## config.mk

```make
export PLATFORM = ihp-sg13g2
export DESIGN_NAME = hamming_secded_dec_pipe
export DESIGN_NICKNAME = d
export VERILOG_FILES = /design/src/rtl/hamming_pkg.sv /design/src/rtl/hamming_syndrome.sv /design/src/rtl/hamming_secded_dec_pipe.sv
export SDC_FILE = /design/constraint.sdc
export NUM_CORES = 1
export LEC_CHECK = 0
export BUFFER_PORTS_ARGS = -buffer_cell sg13g2_buf_2
export CORE_MARGIN = 25
export CORE_UTILIZATION = 45
export CTS_CLUSTER_DIAMETER = 40
export DETAILED_ROUTE_END_ITERATION = 16
export PLACE_DENSITY = 0.68
export SLEW_MARGIN = 20
export SYNTH_ARGS = -nofsm -noshare
export SYNTH_HDL_FRONTEND = slang
export SYNTH_HIERARCHICAL = 1
export SYNTH_SLANG_ARGS = --single-unit
export TNS_END_PERCENT = 1
```

## constraint.sdc

```tcl
create_clock -name clk -period 2.8 [get_ports clk]
set_input_delay 0 -clock clk [delete_from_list [all_inputs] [get_ports clk]]
set_output_delay 0 -clock clk [all_outputs]
set_load 0.005 [all_outputs]
```

## src/rtl/hamming_pkg.sv

```systemverilog
// Shared definitions for the 8-bit SEC-DED Hamming path (encoder and decoder).
package hamming_pkg;

  localparam int CW_W   = 13;
  localparam int DATA_W = 8;

  // Codeword position of data bit k (positions 1, 2, 4 and 8 hold check bits).
  localparam int DATA_POS [DATA_W] = '{3, 5, 6, 7, 9, 10, 11, 12};

  typedef enum logic [1:0] {
    CLEAN,
    SBE_P0,
    SBE_POS,
    DBE
  } syn_class_e;

  function automatic syn_class_e classifySyndrome(input logic [3:0] syn, input logic parity);
    syn_class_e cls;
    cls = CLEAN;
    if (parity) begin
      if (syn == 4'd0)       cls = SBE_P0;
      else if (syn <= 4'd12) cls = SBE_POS;
      else                   cls = DBE;
    end else if (syn != 4'd0) begin
      cls = DBE;
    end
    return cls;
  endfunction

  function automatic logic [DATA_W-1:0] extractData(input logic [CW_W-1:0] cw);
    return {cw[DATA_POS[7]], cw[DATA_POS[6]], cw[DATA_POS[5]], cw[DATA_POS[4]],
            cw[DATA_POS[3]], cw[DATA_POS[2]], cw[DATA_POS[1]], cw[DATA_POS[0]]};
  endfunction

endpackage

```

## src/rtl/hamming_syndrome.sv

```systemverilog
// Combinational syndrome {S8,S4,S2,S1} and overall parity of a received codeword.
module hamming_syndrome
  import hamming_pkg::*;
(
  input  logic [CW_W-1:0] cw_i,
  output logic [3:0]      syn_o,
  output logic            parity_o
);

  assign syn_o[0] = cw_i[1] ^ cw_i[3] ^ cw_i[5] ^ cw_i[7] ^ cw_i[9]  ^ cw_i[11];
  assign syn_o[1] = cw_i[2] ^ cw_i[3] ^ cw_i[6] ^ cw_i[7] ^ cw_i[10] ^ cw_i[11];
  assign syn_o[2] = cw_i[4] ^ cw_i[5] ^ cw_i[6] ^ cw_i[7] ^ cw_i[12];
  assign syn_o[3] = cw_i[8] ^ cw_i[9] ^ cw_i[10] ^ cw_i[11] ^ cw_i[12];
  assign parity_o = ^cw_i;

endmodule

```

## src/rtl/hamming_secded_dec_pipe.sv

```systemverilog
// Two-stage SEC-DED decoder with valid/ready on both sides and saturating error counters.
module hamming_secded_dec_pipe
  import hamming_pkg::*;
#(
  parameter int CNT_W = 16
) (
  input  logic              clk,
  input  logic              rst_n,
  input  logic              in_valid,
  output logic              in_ready,
  input  logic [CW_W-1:0]   in_cw,
  output logic              out_valid,
  input  logic              out_ready,
  output logic [DATA_W-1:0] OUT,
  output logic              single_bit_ERROR,
  output logic              two_bit_ERROR,
  output logic [3:0]        syndrome,
  input  logic              clr_cnt,
  output logic [CNT_W-1:0]  sbe_cnt,
  output logic [CNT_W-1:0]  dbe_cnt
);

  logic [3:0]        synRaw;
  logic              parRaw;

  logic              s1Valid_q;
  logic [CW_W-1:0]   s1Cw_q;
  logic [3:0]        s1Syn_q;
  logic              s1Par_q;

  logic              outValid_q;
  logic [DATA_W-1:0] outData_q, outData_d;
  logic              sbe_q, sbe_d;
  logic              dbe_q, dbe_d;
  logic [3:0]        syn_q;

  logic [CNT_W-1:0]  sbeCnt_q, sbeCnt_d;
  logic [CNT_W-1:0]  dbeCnt_q, dbeCnt_d;

  logic              s2Adv;
  logic              s1Adv;
  logic              outFire;
  syn_class_e        synClass;
  logic [CW_W-1:0]   flipMask;

  hamming_syndrome u_syndrome (
    .cw_i     (in_cw),
    .syn_o    (synRaw),
    .parity_o (parRaw)
  );

  // No skid buffer: readiness ripples combinationally from out_ready.
  assign s2Adv    = !outValid_q || out_ready;
  assign s1Adv    = !s1Valid_q || s2Adv;
  assign in_ready = rst_n && s1Adv;
  assign outFire  = outValid_q && out_ready;

  always_ff @(posedge clk or negedge rst_n) begin
    if (!rst_n) begin
      s1Valid_q <= 1'b0;
      s1Cw_q    <= '0;
      s1Syn_q   <= '0;
      s1Par_q   <= 1'b0;
    end else if (s1Adv) begin
      s1Valid_q <= in_valid;
      if (in_valid) begin
        s1Cw_q  <= in_cw;
        s1Syn_q <= synRaw;
        s1Par_q <= parRaw;
      end
    end
  end

  always_comb begin
    synClass  = classifySyndrome(s1Syn_q, s1Par_q);
    flipMask  = '0;
    if (synClass == SBE_POS) flipMask = CW_W'(1) << s1Syn_q;
    outData_d = extractData(s1Cw_q ^ flipMask);
    sbe_d     = (synClass == SBE_P0) || (synClass == SBE_POS);
    dbe_d     = (synClass == DBE);
  end

  always_ff @(posedge clk or negedge rst_n) begin
    if (!rst_n) begin
      outValid_q <= 1'b0;
      outData_q  <= '0;
      sbe_q      <= 1'b0;
      dbe_q      <= 1'b0;
      syn_q      <= '0;
    end else if (s2Adv) begin
      outValid_q <= s1Valid_q;
      if (s1Valid_q) begin
        outData_q <= outData_d;
        sbe_q     <= sbe_d;
        dbe_q     <= dbe_d;
        syn_q     <= s1Syn_q;
      end
    end
  end

  // Clear has priority over a coincident increment.
  always_comb begin
    sbeCnt_d = sbeCnt_q;
    dbeCnt_d = dbeCnt_q;
    if (clr_cnt) begin
      sbeCnt_d = '0;
      dbeCnt_d = '0;
    end else if (outFire) begin
      if (sbe_q && (sbeCnt_q != '1)) sbeCnt_d = sbeCnt_q + CNT_W'(1);
      if (dbe_q && (dbeCnt_q != '1)) dbeCnt_d = dbeCnt_q + CNT_W'(1);
    end
  end

  always_ff @(posedge clk or negedge rst_n) begin
    if (!rst_n) begin
      sbeCnt_q <= '0;
      dbeCnt_q <= '0;
    end else begin
      sbeCnt_q <= sbeCnt_d;
      dbeCnt_q <= dbeCnt_d;
    end
  end

  assign out_valid        = outValid_q;
  assign OUT              = outData_q;
  assign single_bit_ERROR = sbe_q;
  assign two_bit_ERROR    = dbe_q;
  assign syndrome         = syn_q;
  assign sbe_cnt          = sbeCnt_q;
  assign dbe_cnt          = dbeCnt_q;

endmodule

```

==> After elaboration in Yosys (flattened, before gate mapping) <==
Index checks and enable logic that the tools add are counted.
Widths: inputs -> output; s select.
{ "op_classes": {"add_sub_neg": 2, "n_lt_le_gt_ge": 1, "eq_ne": 5, "n_shift": 1, "muxes": 11, "n_bitwise": 19, "reduce_logical": 19} }
{ "ops": {"columns": ["operator", "count"], "rows": [
  ["$mux 16", 6],
  ["$add 16x1->16 const B", 2],
  ["$ne 16x16->1 const B", 2],
  ["$xor 1x1->1", 18],
  ["$mux 13", 1],
  ["$reduce_xor 13->1", 1],
  ["$shl 1x4->13 const A", 1],
  ["$xor 13x13->13", 1],
  ["$reduce_and 2->1", 4],
  ["$mux 2", 3],
  ["$reduce_bool 2->1", 3],
  ["$eq 2x2->1 const B", 2],
  ["$le 4x4->1 const B", 1],
  ["$logic_and 1x1->1", 4],
  ["$logic_not 4->1", 1],
  ["$reduce_bool 4->1", 1],
  ["$logic_or 1x1->1", 3],
  ["$eq 2x1->1 const B", 1],
  ["$logic_not 1->1", 2],
  ["$mux 1", 1]
]} }
{ "word_totals": {"regBits": 66, "inputBits": 18, "out_inout_bits": 48, "wordCells": 69} }

==> Longest topological paths before layout <==
Gate-level depths: netlist (run 1).
{ "depth": {"depth_word": 7, "depth_mapped": 6, "mapped_depth_nobuf": 5} }

==> Modules after synthesis <==
Netlist (run 1), hierarchy kept.
{ "by_module_without_submodules": {"columns": ["module", "instances", "cells_each", "area_each_um2", "seq_area_each_um2"], "rows": [
  ["hamming_secded_dec_pipe", 1, 322, 5646.3, 2988.3],
  ["hamming_syndrome", 1, 21, 304.8, 0.0]
]} }

==> Worst setup path before layout (run 1) <==
OpenSTA, ideal clock, no wires.
{ "synth_path": {"kind": "flip-flop to flip-flop", "startpoint": "register sbeCnt_q[0] (netlist: sbe_cnt[0])", "endpoint": "register sbeCnt_q[10] (netlist: sbe_cnt[10])", "setup_ps": 122, "arrival_time_ps": 1006, "t_required_ps": 2678, "slack_ps": 1673, "stages_incl_launch_ff": 5, "n_path_buf": 0, "period_less_slack_ps": 1127, "path_cell_list": "dfrbpq_1 > and4_1 > nand4_1 > nor4_1 > mux2_1"} }
{ "synth_via": {"elab_chain_cells": 4, "word_cells_on_any_way": 8, "cone_classes": "1 x add/sub; 1 x eq/ne; 3 x mux; 3 x reduce/logical"} }
{ "synth_lines": {"columns": ["element", "line_no", "source"], "rows": [
  ["start, declared", "hamming_secded_dec_pipe.sv:37", "logic [CNT_W-1:0] sbeCnt_q, sbeCnt_d;"],
  ["start signal, assigned", "hamming_secded_dec_pipe.sv:119", "sbeCnt_q <= sbeCnt_d;"],
  ["$add 16x1->16 or $ne 16x16->1 (tied branches)", "hamming_secded_dec_pipe.sv:109", "if (sbe_q && (sbeCnt_q != '1)) sbeCnt_d = sbeCnt_q + CNT_W'(1);"],
  ["$mux 16 or $logic_and 1x1->1 (tied branches)", "hamming_secded_dec_pipe.sv:109", null],
  ["$mux 16 or $reduce_bool 2->1 (tied branches)", null, null],
  ["$mux 16 or $reduce_and 2->1 (tied branches)", null, null]
]} }
Several ways; a longest one is shown, not always the timed one. The select of a mux whose other input is x is not followed.
A chain may end at the register's enable or synchronous reset.

==> Worst setup path in the final report (run 1) <==
{ "layout_path": {"startpoint": "register outValid_q (netlist: out_valid)", "endpoint": "register dbeCnt_q[11] (netlist: dbe_cnt[11])"} }
{ "layout_via": {"elab_chain_cells": 3} }
{ "layout_lines": {"columns": ["element", "line_no", "source"], "rows": [
  ["start, declared", "hamming_secded_dec_pipe.sv:31", "logic outValid_q;"],
  ["start signal, assigned", "hamming_secded_dec_pipe.sv:91", "outValid_q <= s1Valid_q;"],
  ["$logic_and 1x1->1", "hamming_secded_dec_pipe.sv:56", "assign outFire = outValid_q && out_ready;"],
  ["$reduce_bool 2->1 (no source line)", null, null],
  ["$reduce_and 2->1 (no source line)", null, null],
  ["end signal, assigned", "hamming_secded_dec_pipe.sv:120", "dbeCnt_q <= dbeCnt_d;"],
  ["end, declared", "hamming_secded_dec_pipe.sv:38", "logic [CNT_W-1:0] dbeCnt_q, dbeCnt_d;"]
]} }
Every way passes these cells.

==> reports/results.tsv, run 1 <==
stage	metric	value	unit
floorplan	placementRows	30	
detailed_routing	route.metal3.wl	4950	um
global_route	track_usage	0.0583	
power	p_seq_frac	0.592	
run_status	violations	fanout limit	
power	clkPwrFrac	0.281	
logic_synthesis	yosysSeqAreaShare	0.502	
run_status	outcome	finished with violations	
power	finalPower	2.40	mW
sta	slew_viol_final	0	
job	cap_viol_max_count	0	
global_route	grt_pass1_wl	17500	um
sta	finalCritPeriodShare	0.452	
sta	skew	0.00509	ns
sta	rsz0062_at_grt	no	
detailed_routing	drt_iter0_markers	187	
finish	layout-drive-gt1-share	0.193	
clocking	cts_sinks	61	
finish	nets	468	
global_route	grt_max_degree	17	
finish	multi_input_area	2820	um2
critical_path	cp.arrival	1.48	ns
clocking	cts_root_buffer	buf_4	
sta	worst_slew_pin_slew	0.331	ns
global_route	grt_antenna_before_repair	0	
detailed_routing	metal4_length	185	um
detailed_routing	drtAntennaViolNets	0	
detailed_routing	via_per_inst	6.08	
floorplan	core	13000	um2
placement	dp_hpwl	8440	um
floorplan	ios	66	
finish	utilization	0.557	
power	p_sw_frac	0.192	
detailed_routing	post_drt_wl_per_cell	24.3	um
sta	fmax	791	MHz
power	p_leak	402	nW
power	power.switching	0.460	mW
clocking	cts_tree	built	
detailed_routing	drc	0	
global_route	grt.overflow.total	0	
global_route	grt_pass1_vias	2782	
sta	timing.final.ws_setup	1.54	ns
power	p_int	1.94	mW
power	vdd_drop_max	3.06	mV
clocking	h-tree-depth	4	
clocking	cts.path.max_buffers	2	
floorplan	die_w	165	um
clocking	clock_latency	0.33	ns
logic_synthesis	synth_nets	361	
sta	hold_violations	0	
detailed_routing	wirelength	10900	um
sta	setup_viol	0	
sta	drv_fanout	1	
floorplan	fp.dieH	165	um
floorplan	taps	0	
floorplan	die_area	27200	um2
logic_synthesis	syn-instance-count	343	
finish	fillers	699	
sta	worst_hold_slack	0.0321	ns
sta	min_period	1.26	ns
power	p_per_area	333	nW/um2
power	combPwrFrac	0.127	
finish	register_area	2990	um2
critical_path	critPathKind	reg -> reg	
critical_path	cp_max_fo	7	
min_path	min-delay-path-class	in -> reg	
logic_synthesis	synth_area_leaders	dfrbpq_1 (50%), mux2_1 (7.3%), xnor2_1 (6.1%), nand3_1 (3.5%), nor2_1 (3.4%)	
logic_synthesis	ys_seq_elements	61	
placement	io_buffers	65	
placement	gp_congestion	0.508	
critical_path	start_kind	flip-flop	
detailed_routing	wl_metal2	5810	um
clocking	cts-buffers-inserted	17	
floorplan	start_util	0.459	
clocking	clk_transition_reported_paths	0.03	ns
logic_synthesis	ys.flop_type	dfrbpq_1	
clocking	cts_setup_buffers	0	
logic_synthesis	yosys.area.top_type_share	0.502	
sta	fin_setup_tns	0	ns
clocking	cts_hold_buf	12	
sta	slew_headroom	0.868	
finish	area_growth_syn_to_layout	21.3	%
critical_path	critical_path_required	3.01	ns
detailed_routing	vias	2743	
critical_path	cp-end-kind	flip-flop	
logic_synthesis	ys_types	30	
logic_synthesis	syn-cell-area	5950	um2
logic_synthesis	yosys_warnings	4	
logic_synthesis	syn_area_per_cell	17.4	um2
logic_synthesis	yosysTopAreaCell	dfrbpq_1	
detailed_routing	dr.pass1.iters	4	
finish	diodes	0	
placement	place_ws	1.55	ns
clocking	post_cts_resized	0	
-- final timing paths --
kind                                 from          end  slack, ns  cells past startpoint
worst max-delay path            out_valid  dbe_cnt[11]       1.54                      4
worst min-delay path             in_cw[2]   s1Syn_q[1]       0.03                      4
worst max register to register  out_valid  dbe_cnt[11]       1.54                      4
worst min register to register     OUT[3]       OUT[3]       0.28                      2
max in group asynchronous           rst_n    s1Cw_q[6]       2.03                      5
min in group asynchronous           rst_n   s1Cw_q[12]       0.05                      2
-- worst max-delay path, cell delays in order (launching register included) --
cell      delay [ns]
dfrbpq_1        0.24
and3_1          0.25
nand3_1         0.23
nor4_1          0.22
mux2_1          0.20
-- cells by family (layout without fill, tap and decap cells) --
| family | count (synthesis) | count (layout) | share of synthesized area |
|---|---|---|---|
| buf+inv | 22 | 130 | 0.0244 |
| compound gates | 41 | 41 | 0.0646 |
| xor+xnor | 29 | 29 | 0.0707 |
| mux | 24 | 24 | 0.0732 |
| simple gates | 166 | 166 | 0.265 |
| flops | 61 | 61 | 0.502 |
-- layout make-up --
type                            count  share of cell area
Sequential cell                    61               0.414
Multi-Input combinational cell    260               0.390
Timing Repair Buffer              100               0.132
Clock buffer                       17              0.0543
Inverter                           10             0.00754
Clock inverter                      3             0.00226
-- registers in the layout (all words and copies together) (netlist names), 4 cells and up --
signal / flops
s1Cw_q: 8
s1Syn_q: 4
dbe_cnt: 16
sbe_cnt: 16
OUT: 8
syndrome: 4
-- through the flow --
| step | instance area [um2] | std cells |
|---|---|---|
| 3_5_place_dp | 6620 | 419 |
| 3_3_place_gp | 6620 | 419 |
| 5_1_grt | 7220 | 451 |
| 2_1_floorplan | 5950 | 343 |
| 6_report | 7220 | 451 |
| 4_1_cts | 7220 | 451 |
-- Yosys cell counts, drive strengths merged, types with 10 or more instances --
master	number
nand3	23
buf	12
nand2	27
nor2b	12
nor2	28
xnor2	25
dfrbpq	61
nor3	20
inv	10
o21ai	21
a21oi	16
mux2	24
-- layer usage --
metal	GRT usage	share of wire	vias up
Metal4	0	0.017	0
Metal3	0.0938	0.45	46
Metal5	0	0	-
Metal2	0.145	0.53	1223
Metal1	-	-	1474
-- power groups by stage --
| stage | registers [mW] | clock network (mW) | logic (mW) |
|---|---|---|---|
| finish | 1.42 | 0.675 | 0.306 |
| global route | 1.44 | 0.739 | 0.345 |
| CTS | 1.42 | 0.689 | 0.314 |
| detailed placement | 1.44 | 0 | 0.301 |
| global placement | 1.43 | 0 | 0.300 |
| floorplan | 1.41 | 0 | 0.178 |
-- cells in the final DEF, fill, tap and decap left out, types with 2 or more instances in the layout --
cell / instances
a21oi_1: 16
a22oi_1: 2
and2_1: 5
and3_1: 6
and4_1: 7
buf_1: 23
buf_2: 65
buf_8: 16
dfrbpq_1: 61
dlygate4sd3_1: 12
inv_1: 13
mux2_1: 24
nand2_1: 27
nand2b_1: 8
nand3_1: 23
nand3b_1: 5
nand4_1: 6
nor2_1: 28
nor2b_1: 12
nor3_1: 17
nor3_2: 3
nor4_1: 8
o21ai_1: 21
or3_1: 5
or4_1: 3
xnor2_1: 25
xor2_1: 4
No activity file was read; power rests on OpenSTA's default activity.
==> inputs of run 2 (changes only) <==
--- a/config.mk
+++ b/config.mk
@@ -10,7 +10,7 @@
 export CORE_UTILIZATION = 45
 export CTS_CLUSTER_DIAMETER = 40
 export DETAILED_ROUTE_END_ITERATION = 16
-export PLACE_DENSITY = 0.68
+export PLACE_DENSITY = 0.7
 export SLEW_MARGIN = 20
 export SYNTH_ARGS = -nofsm -noshare
 export SYNTH_HDL_FRONTEND = slang
==> constraint.sdc (replaced) <==
create_clock -name clk -period 1 [get_ports clk]
set_input_delay 0 -clock clk [delete_from_list [all_inputs] [get_ports clk]]
set_output_delay 0 -clock clk [all_outputs]
set_load 0.005 [all_outputs]
==> run 2 against run 1 <==
The run ends with fanout limit, setup timing unresolved. Cell area up 13%. Via count up 8.9%. Worst setup slack worse by 1.6 ns. Power rose to 3.0 times the previous value. Die area unchanged. Maximum frequency up 25%. Register-to-register slack worse by 1.6 ns. Combinational power rose to 3.5 times the previous value. Global-route usage up 0.64 points. Cell count up 19%. Core utilization up 7.1 points. Critical endpoint is now sbe_cnt[11]. Highest routed layer unchanged.
==> reports/results.tsv, run 2 (synthesis results as in run 1) <==
stage	metric	value	unit
power	vdd_drop_max	7.90	mV
critical_path	critPathMaxStageDelay	0.20	ns
floorplan	die_w	165	um
floorplan	fp.dieH	165	um
floorplan	start_util	0.459	
finish	nets	540	
critical_path	path_buf_inv	1	
sta	min_period	1.02	ns
finish	final_cell_mix	buf_1 (79), buf_2 (79), dfrbpq_1 (52)	
finish	fillers	669	
clocking	clock_latency	0.33	ns
clocking	cts_sinks	61	
sta	fmax	985	MHz
power	p_per_area	873	nW/um2
power	p_int	5.69	mW
critical_path	crit_family	simple AND/OR/NAND/NOR gates	
critical_path	critPathKind	reg -> reg	
sta	slew_viol_final	0	
detailed_routing	vias	2988	
floorplan	core	13000	um2
detailed_routing	post_drt_wl_per_cell	23.5	um
sta	worst_slew_pin_slew	0.203	ns
detailed_routing	wirelength	12600	um
sta	skew	0.00381	ns
critical_path	r2r_cells	5	
floorplan	placementRows	30	
power	p_seq_frac	0.557	
clocking	cts-buffers-inserted	17	
clocking	h-tree-depth	4	
critical_path	start_kind	flip-flop	
critical_path	critical_path_required	1.21	ns
sta	worst_hold_slack	0.0460	ns
global_route	grtUsagemetal3	0.0992	
critical_path	cp.arrival	1.23	ns
power	combPwrFrac	0.151	
finish	diodes	0	
sta	timing.final.ws_setup	-0.0154	ns
min_path	min-delay-path-class	in -> reg	
clocking	cts.path.max_buffers	2	
sta	drv_fanout	1	
global_route	track_usage	0.0647	
detailed_routing	drtAntennaViolNets	0	
global_route	grt_use_metal2	0.167	
detailed_routing	drc	0	
global_route	grt_pass1_vias	3084	
critical_path	slowest_stage	dfrbpq_2	
power	clkPwrFrac	0.292	
run_status	violations	fanout limit, setup timing	
global_route	grt_util_metal4	0	
run_status	outcome	finished with violations	
detailed_routing	drt_iter0_markers	176	
floorplan	die_area	27200	um2
finish	area_growth_syn_to_layout	36.8	%
power	power.switching	1.41	mW
global_route	top_usage_layer	Metal2	
placement	gp_congestion	0.513	
global_route	grt_antenna_before_repair	0	
min_path	holdPathStages	4	
clocking	cts_tree	built	
sta	finalCritPeriodShare	1.02	
placement	dp.cells	481	
global_route	grt_pass1_wl	19700	um
clocking	cts_root_buffer	buf_4	
clocking	clk_transition_reported_paths	0.03	ns
floorplan	ios	66	
power	p_leak	355	nW
sta	hold_violations	0	
critical_path	crit_chain	and3_2 -> nand4_1 -> buf_4 -> nor4_2 -> mux2_1	
sta	slew_headroom	0.919	
finish	final_cell_count_no_fill	535	
finish	layout-drive-gt1-share	0.262	
placement	dp_hpwl	9600	um
detailed_routing	via_per_inst	5.59	
detailed_routing	dr.pass1.iters	4	
placement	io_buffers	65	
global_route	grt_max_degree	17	
critical_path	cp-end-kind	flip-flop	
critical_path	cp_max_fo	5	
sta	setup_viol	3	
power	p_sw_frac	0.198	
sta	rsz0062_at_grt	yes	
global_route	grt.overflow.total	0	
job	cap_viol_max_count	0	
critical_path	cp_num_cells	5	
floorplan	taps	0	
[run 2: path summary, 6_finish.rpt]
| path | from | endpoint | slack (ns) |
|---|---|---|---|
| min in group asynchronous | rst_n | dbe_cnt[0] | 0.30 |
| max | single_bit_ERROR | sbe_cnt[11] | -0.02 |
| min | in_cw[2] | s1Syn_q[1] | 0.05 |
| min reg2reg | OUT[5] | OUT[5] | 0.28 |
| max in group asynchronous | rst_n | sbe_cnt[10] | 0.39 |
| max reg2reg | single_bit_ERROR | sbe_cnt[11] | -0.02 |
[run 2: per-stage QoR]
stage | TNS [ns] | total power [mW] | util | cell area (um2) | worst slack, ns
2_1_floorplan | -0.321 | 4.46 | - | 5980 | -0.0983
3_3_place_gp | -0.0940 | 4.94 | 0.556 | 7210 | -0.0290
3_5_place_dp | -0.405 | 4.97 | 0.556 | 7210 | -0.0533
4_1_cts | -0.0561 | 7.11 | 0.616 | 7980 | -0.0146
5_1_grt | -1.24 | 7.41 | 0.628 | 8140 | -0.0810
6_report | -0.0226 | 7.10 | 0.628 | 8140 | -0.0154
[run 2: routing by layer]
| metal | vias up | wire (um) |
|---|---|---|
| Metal5 | - | 0 |
| Metal4 | 0 | 148 |
| Metal3 | 39 | 5240 |
| Metal2 | 1319 | 7170 |
| Metal1 | 1630 | - |
[run 2: cell type report]
cell class                 count  area, um2  area share
sequential                    61       3000       0.369
multi-input combinational    260       2930       0.360
timing repair buffer         172       1650       0.203
clock buffer                  29        479      0.0588
inverter                      10       54.4     0.00669
clock inverter                 3       16.3     0.00201
[run 2: what timing repair did]
item                       CTS  global route
setup endpoints to repair   21            34
pin swaps                   10            21
hold endpoints to repair    22             0
resized for setup            5            20
hold buffers                14             0
setup buffers                0             8
[run 2: worst min-delay path, stage by stage]
cell,delay (ns)
buf_2,0.06
xor2_1,0.10
xnor2_1,0.08
mux2_1,0.11
[run 2: power groups by stage]
stage | clock, mW | combinational (mW) | sequential, mW
after floorplan | 0 | 0.498 | 3.96
after global placement | 0 | 0.980 | 3.96
after detailed placement | 0 | 1.00 | 3.97
after CTS | 2.12 | 1.04 | 3.94
after global routing | 2.24 | 1.18 | 3.99
final | 2.08 | 1.07 | 3.96
==> inputs of run 3 (changes only) <==
--- a/config.mk
+++ b/config.mk
@@ -5,6 +5,7 @@
 export SDC_FILE = /design/constraint.sdc
 export NUM_CORES = 1
 export LEC_CHECK = 0
+export ABC_AREA = 1
 export BUFFER_PORTS_ARGS = -buffer_cell sg13g2_buf_2
 export CORE_MARGIN = 25
 export CORE_UTILIZATION = 45
==> run 3 against run 2 <==
The run still ends with fanout limit, setup timing unresolved. Non-clock buffer count grew 3. Sequential share of layout area up 0.54 points. Sequential power decreased by 3%. Sequential cell count did not move. Die area up 1.4%. Maximum frequency shrank 31%. Clock skew is essentially flat. Critical path depth increased by 7. Clock power is 9% lower. Synthesized cell count grew 20%. Worst hold slack worse by 0.032 ns. Largest cell class unchanged.
==> reports/results.tsv, run 3 <==
stage	metric	value	unit
run_status	outcome	finished with violations	
run_status	violations	fanout limit, setup timing	
logic_synthesis	synth_area_leaders	dfrbpq_1 (49%), nand2_1 (9.6%), nand3_1 (6.1%), nor2_1 (5.5%), xnor2_1 (4.5%)	
detailed_routing	vias	3191	
critical_path	cp_max_fo	4	
power	power.switching	1.36	mW
placement	io_buffers	65	
finish	diodes	0	
detailed_routing	drtAntennaViolNets	0	
floorplan	ios	66	
logic_synthesis	syn_area_per_cell	14.7	um2
sta	worst_slew_pin_slew	0.228	ns
logic_synthesis	synth_nets	430	
critical_path	cp.arrival	1.67	ns
finish	final_common_cell	buf_1	
floorplan	start_util	0.464	
power	p_leak	357	nW
placement	dp_hpwl	9980	um
logic_synthesis	ys_seq_elements	61	
power	vdd_drop_max	8.77	mV
critical_path	crit_top_cell	nand2_2	
sta	fmax	684	MHz
logic_synthesis	ys.flop_type	dfrbpq_1	
detailed_routing	post_drt_wl_per_cell	20.7	um
global_route	grt_antenna_before_repair	0	
clocking	clock_latency	0.33	ns
detailed_routing	via_per_inst	5.38	
finish	layout-drive-gt1-share	0.192	
placement	gp_congestion	0.510	
global_route	grt_max_degree	17	
detailed_routing	wirelength	12300	um
finish	nets	610	
floorplan	taps	0	
logic_synthesis	yosysMostFrequentCell	nand2_1	
critical_path	critPathKind	reg -> reg	
sta	slew_viol_final	0	
critical_path	slowest_stage	dfrbpq_1	
finish	final_cell_count_no_fill	593	
finish	area_growth_syn_to_layout	31.5	%
critical_path	crit_chain	nand2_2 -> nor3_2 -> nand4_1 -> nor3_2 -> nand3_1 -> nor3_2 -> nand3_1 -> nand2_2 -> buf_1 -> nand2_2 -> nand2_1 -> nand2_2	
power	combPwrFrac	0.154	
sta	rsz0062_at_grt	yes	
logic_synthesis	syn-cell-area	6070	um2
job	cap_viol_max_count	0	
power	finalPower	6.78	mW
critical_path	start_kind	flip-flop	
placement	place_ws	-0.506	ns
floorplan	placementRows	30	
finish	final_cell_mix	buf_1 (85), nand2_1 (76), buf_2 (72)	
critical_path	critical_path_required	1.21	ns
clocking	cts_sinks	61	
logic_synthesis	synthSimpleGateAreaFrac	0.297	
detailed_routing	drt_iter0_markers	171	
clocking	h-tree-depth	4	
critical_path	critPathMaxStageDelay	0.19	ns
floorplan	die_w	166	um
clocking	clk_transition_reported_paths	0.03	ns
global_route	track_usage	0.0621	
sta	worst_hold_slack	0.0142	ns
power	p_int	5.41	mW
sta	timing.final.ws_setup	-0.463	ns
global_route	grt_pass1_wl	20000	um
clocking	cts_tree	built	
power	p_seq_frac	0.566	
logic_synthesis	muxShareOfSynthArea	0.0239	
sta	setup_viol	32	
power	p_per_area	849	nW/um2
floorplan	die_area	27600	um2
logic_synthesis	syn-instance-count	412	
logic_synthesis	ys_types	22	
sta	drv_fanout	1	
sta	finalCritPeriodShare	1.46	
floorplan	fp.dieH	166	um
clocking	cts-buffers-inserted	17	
min_path	min-delay-path-class	in -> reg	
power	clkPwrFrac	0.280	
logic_synthesis	synth_compound_area_frac	0.0434	
clocking	cts.path.max_buffers	2	
sta	hold_violations	0	
logic_synthesis	yosysTopAreaCell	dfrbpq_1	
logic_synthesis	yosysSeqAreaShare	0.493	
logic_synthesis	synth_comb_area_leader	simple AND/OR/NAND/NOR gates	
clocking	cts_setup_buffers	0	
logic_synthesis	yosys_warnings	4	
power	p_sw_frac	0.201	
logic_synthesis	synth_common_cells	nand2_1 (80), dfrbpq_1 (61), inv_1 (48)	
logic_synthesis	synth_xor_area_frac	0.0789	
global_route	grt_pass1_vias	3216	
critical_path	cp-end-kind	flip-flop	
floorplan	core	13100	um2
detailed_routing	dr.pass1.iters	4	
placement	dp.cells	561	
sta	slew_headroom	0.909	
sta	min_period	1.46	ns
detailed_routing	drc	0	
logic_synthesis	yosys.area.top_type_share	0.493	
global_route	grt.overflow.total	0	
sta	skew	0.00387	ns
clocking	cts_root_buffer	buf_4	
## run 3: cell types whose count changed in the layout (fill, tap and decap cells not counted), sizes merged, moves of 6 or more
cell	delta
and4	-7
nand2	+56
nor3	+15
xnor2	-6
o21ai	-13
nor2	+18
nand3	+18
xor2	+10
and3	-7
nor4	-7
inv	+39
buf	-7
nor2b	-9
mux2	-16
## run 3: path summary, 6_finish.rpt
kind / from / endpoint / cells after the start / slack, ns
worst max register to register: dbe_cnt[0] / dbe_cnt[9] / 12 / -0.46
worst min-delay path: in_cw[1] / s1Syn_q[0] / 5 / 0.01
min in group asynchronous: rst_n / dbe_cnt[2] / 2 / 0.26
worst max-delay path: dbe_cnt[0] / dbe_cnt[9] / 12 / -0.46
max in group asynchronous: rst_n / s1Cw_q[10] / 4 / 0.35
worst min register to register: syndrome[1] / syndrome[1] / 2 / 0.29
## run 3: logic make-up after synthesis
kind of cell	count (synthesis)
compound gates	29
flops	61
simple gates	218
xor+xnor	33
mux	8
buf+inv	63
## run 3: power groups by stage
stage	combinational, mW	clock (mW)	sequential [mW]
6_report	1.05	1.89	3.84
5_1_grt	1.18	2.03	3.86
4_1_cts	1.06	1.93	3.84
3_5_place_dp	1.02	0	3.87
3_3_place_gp	0.997	0	3.86
2_1_floorplan	0.521	0	3.85
## run 3: area by class of cell
type	count	area, um2
inverter	49	274
sequential	61	2990
multi-input combinational	288	2740
clock buffer	17	392
fill	737	5090
clock inverter	3	16.3
timing repair buffer	175	1570
## run 3: worst max-delay path, delay by kind of cell, from the launching register on
kind          cells  cell delay (ns)
simple gates     11             1.07
flops             1             0.19
buf+inv           1             0.09
## run 3: what timing repair did
item | CTS | global route
endpoints found under the setup margin | 32 | 47
hold endpoints to repair | 16 | 6
hold buffers | 11 | 1
resized for setup | 8 | 5
pin swaps | 1 | 0
## run 3: metal layers
metal | track usage | wire, um | up-vias
Metal5 | 0 | 5 | -
Metal4 | 0.000319 | 490 | 2
Metal3 | 0.0904 | 4870 | 93
Metal2 | 0.166 | 6890 | 1356
Metal1 | - | - | 1740
## run 3: metrics by stage
step                TNS [ns]  instance area (um2)   util
floorplan             -15.84                 6070      -
global placement      -13.15                 7310  0.560
detailed placement    -14.53                 7310  0.560
CTS                   -13.89                 7940  0.608
global route          -19.36                 7980  0.611
finish                -13.28                 7980  0.611
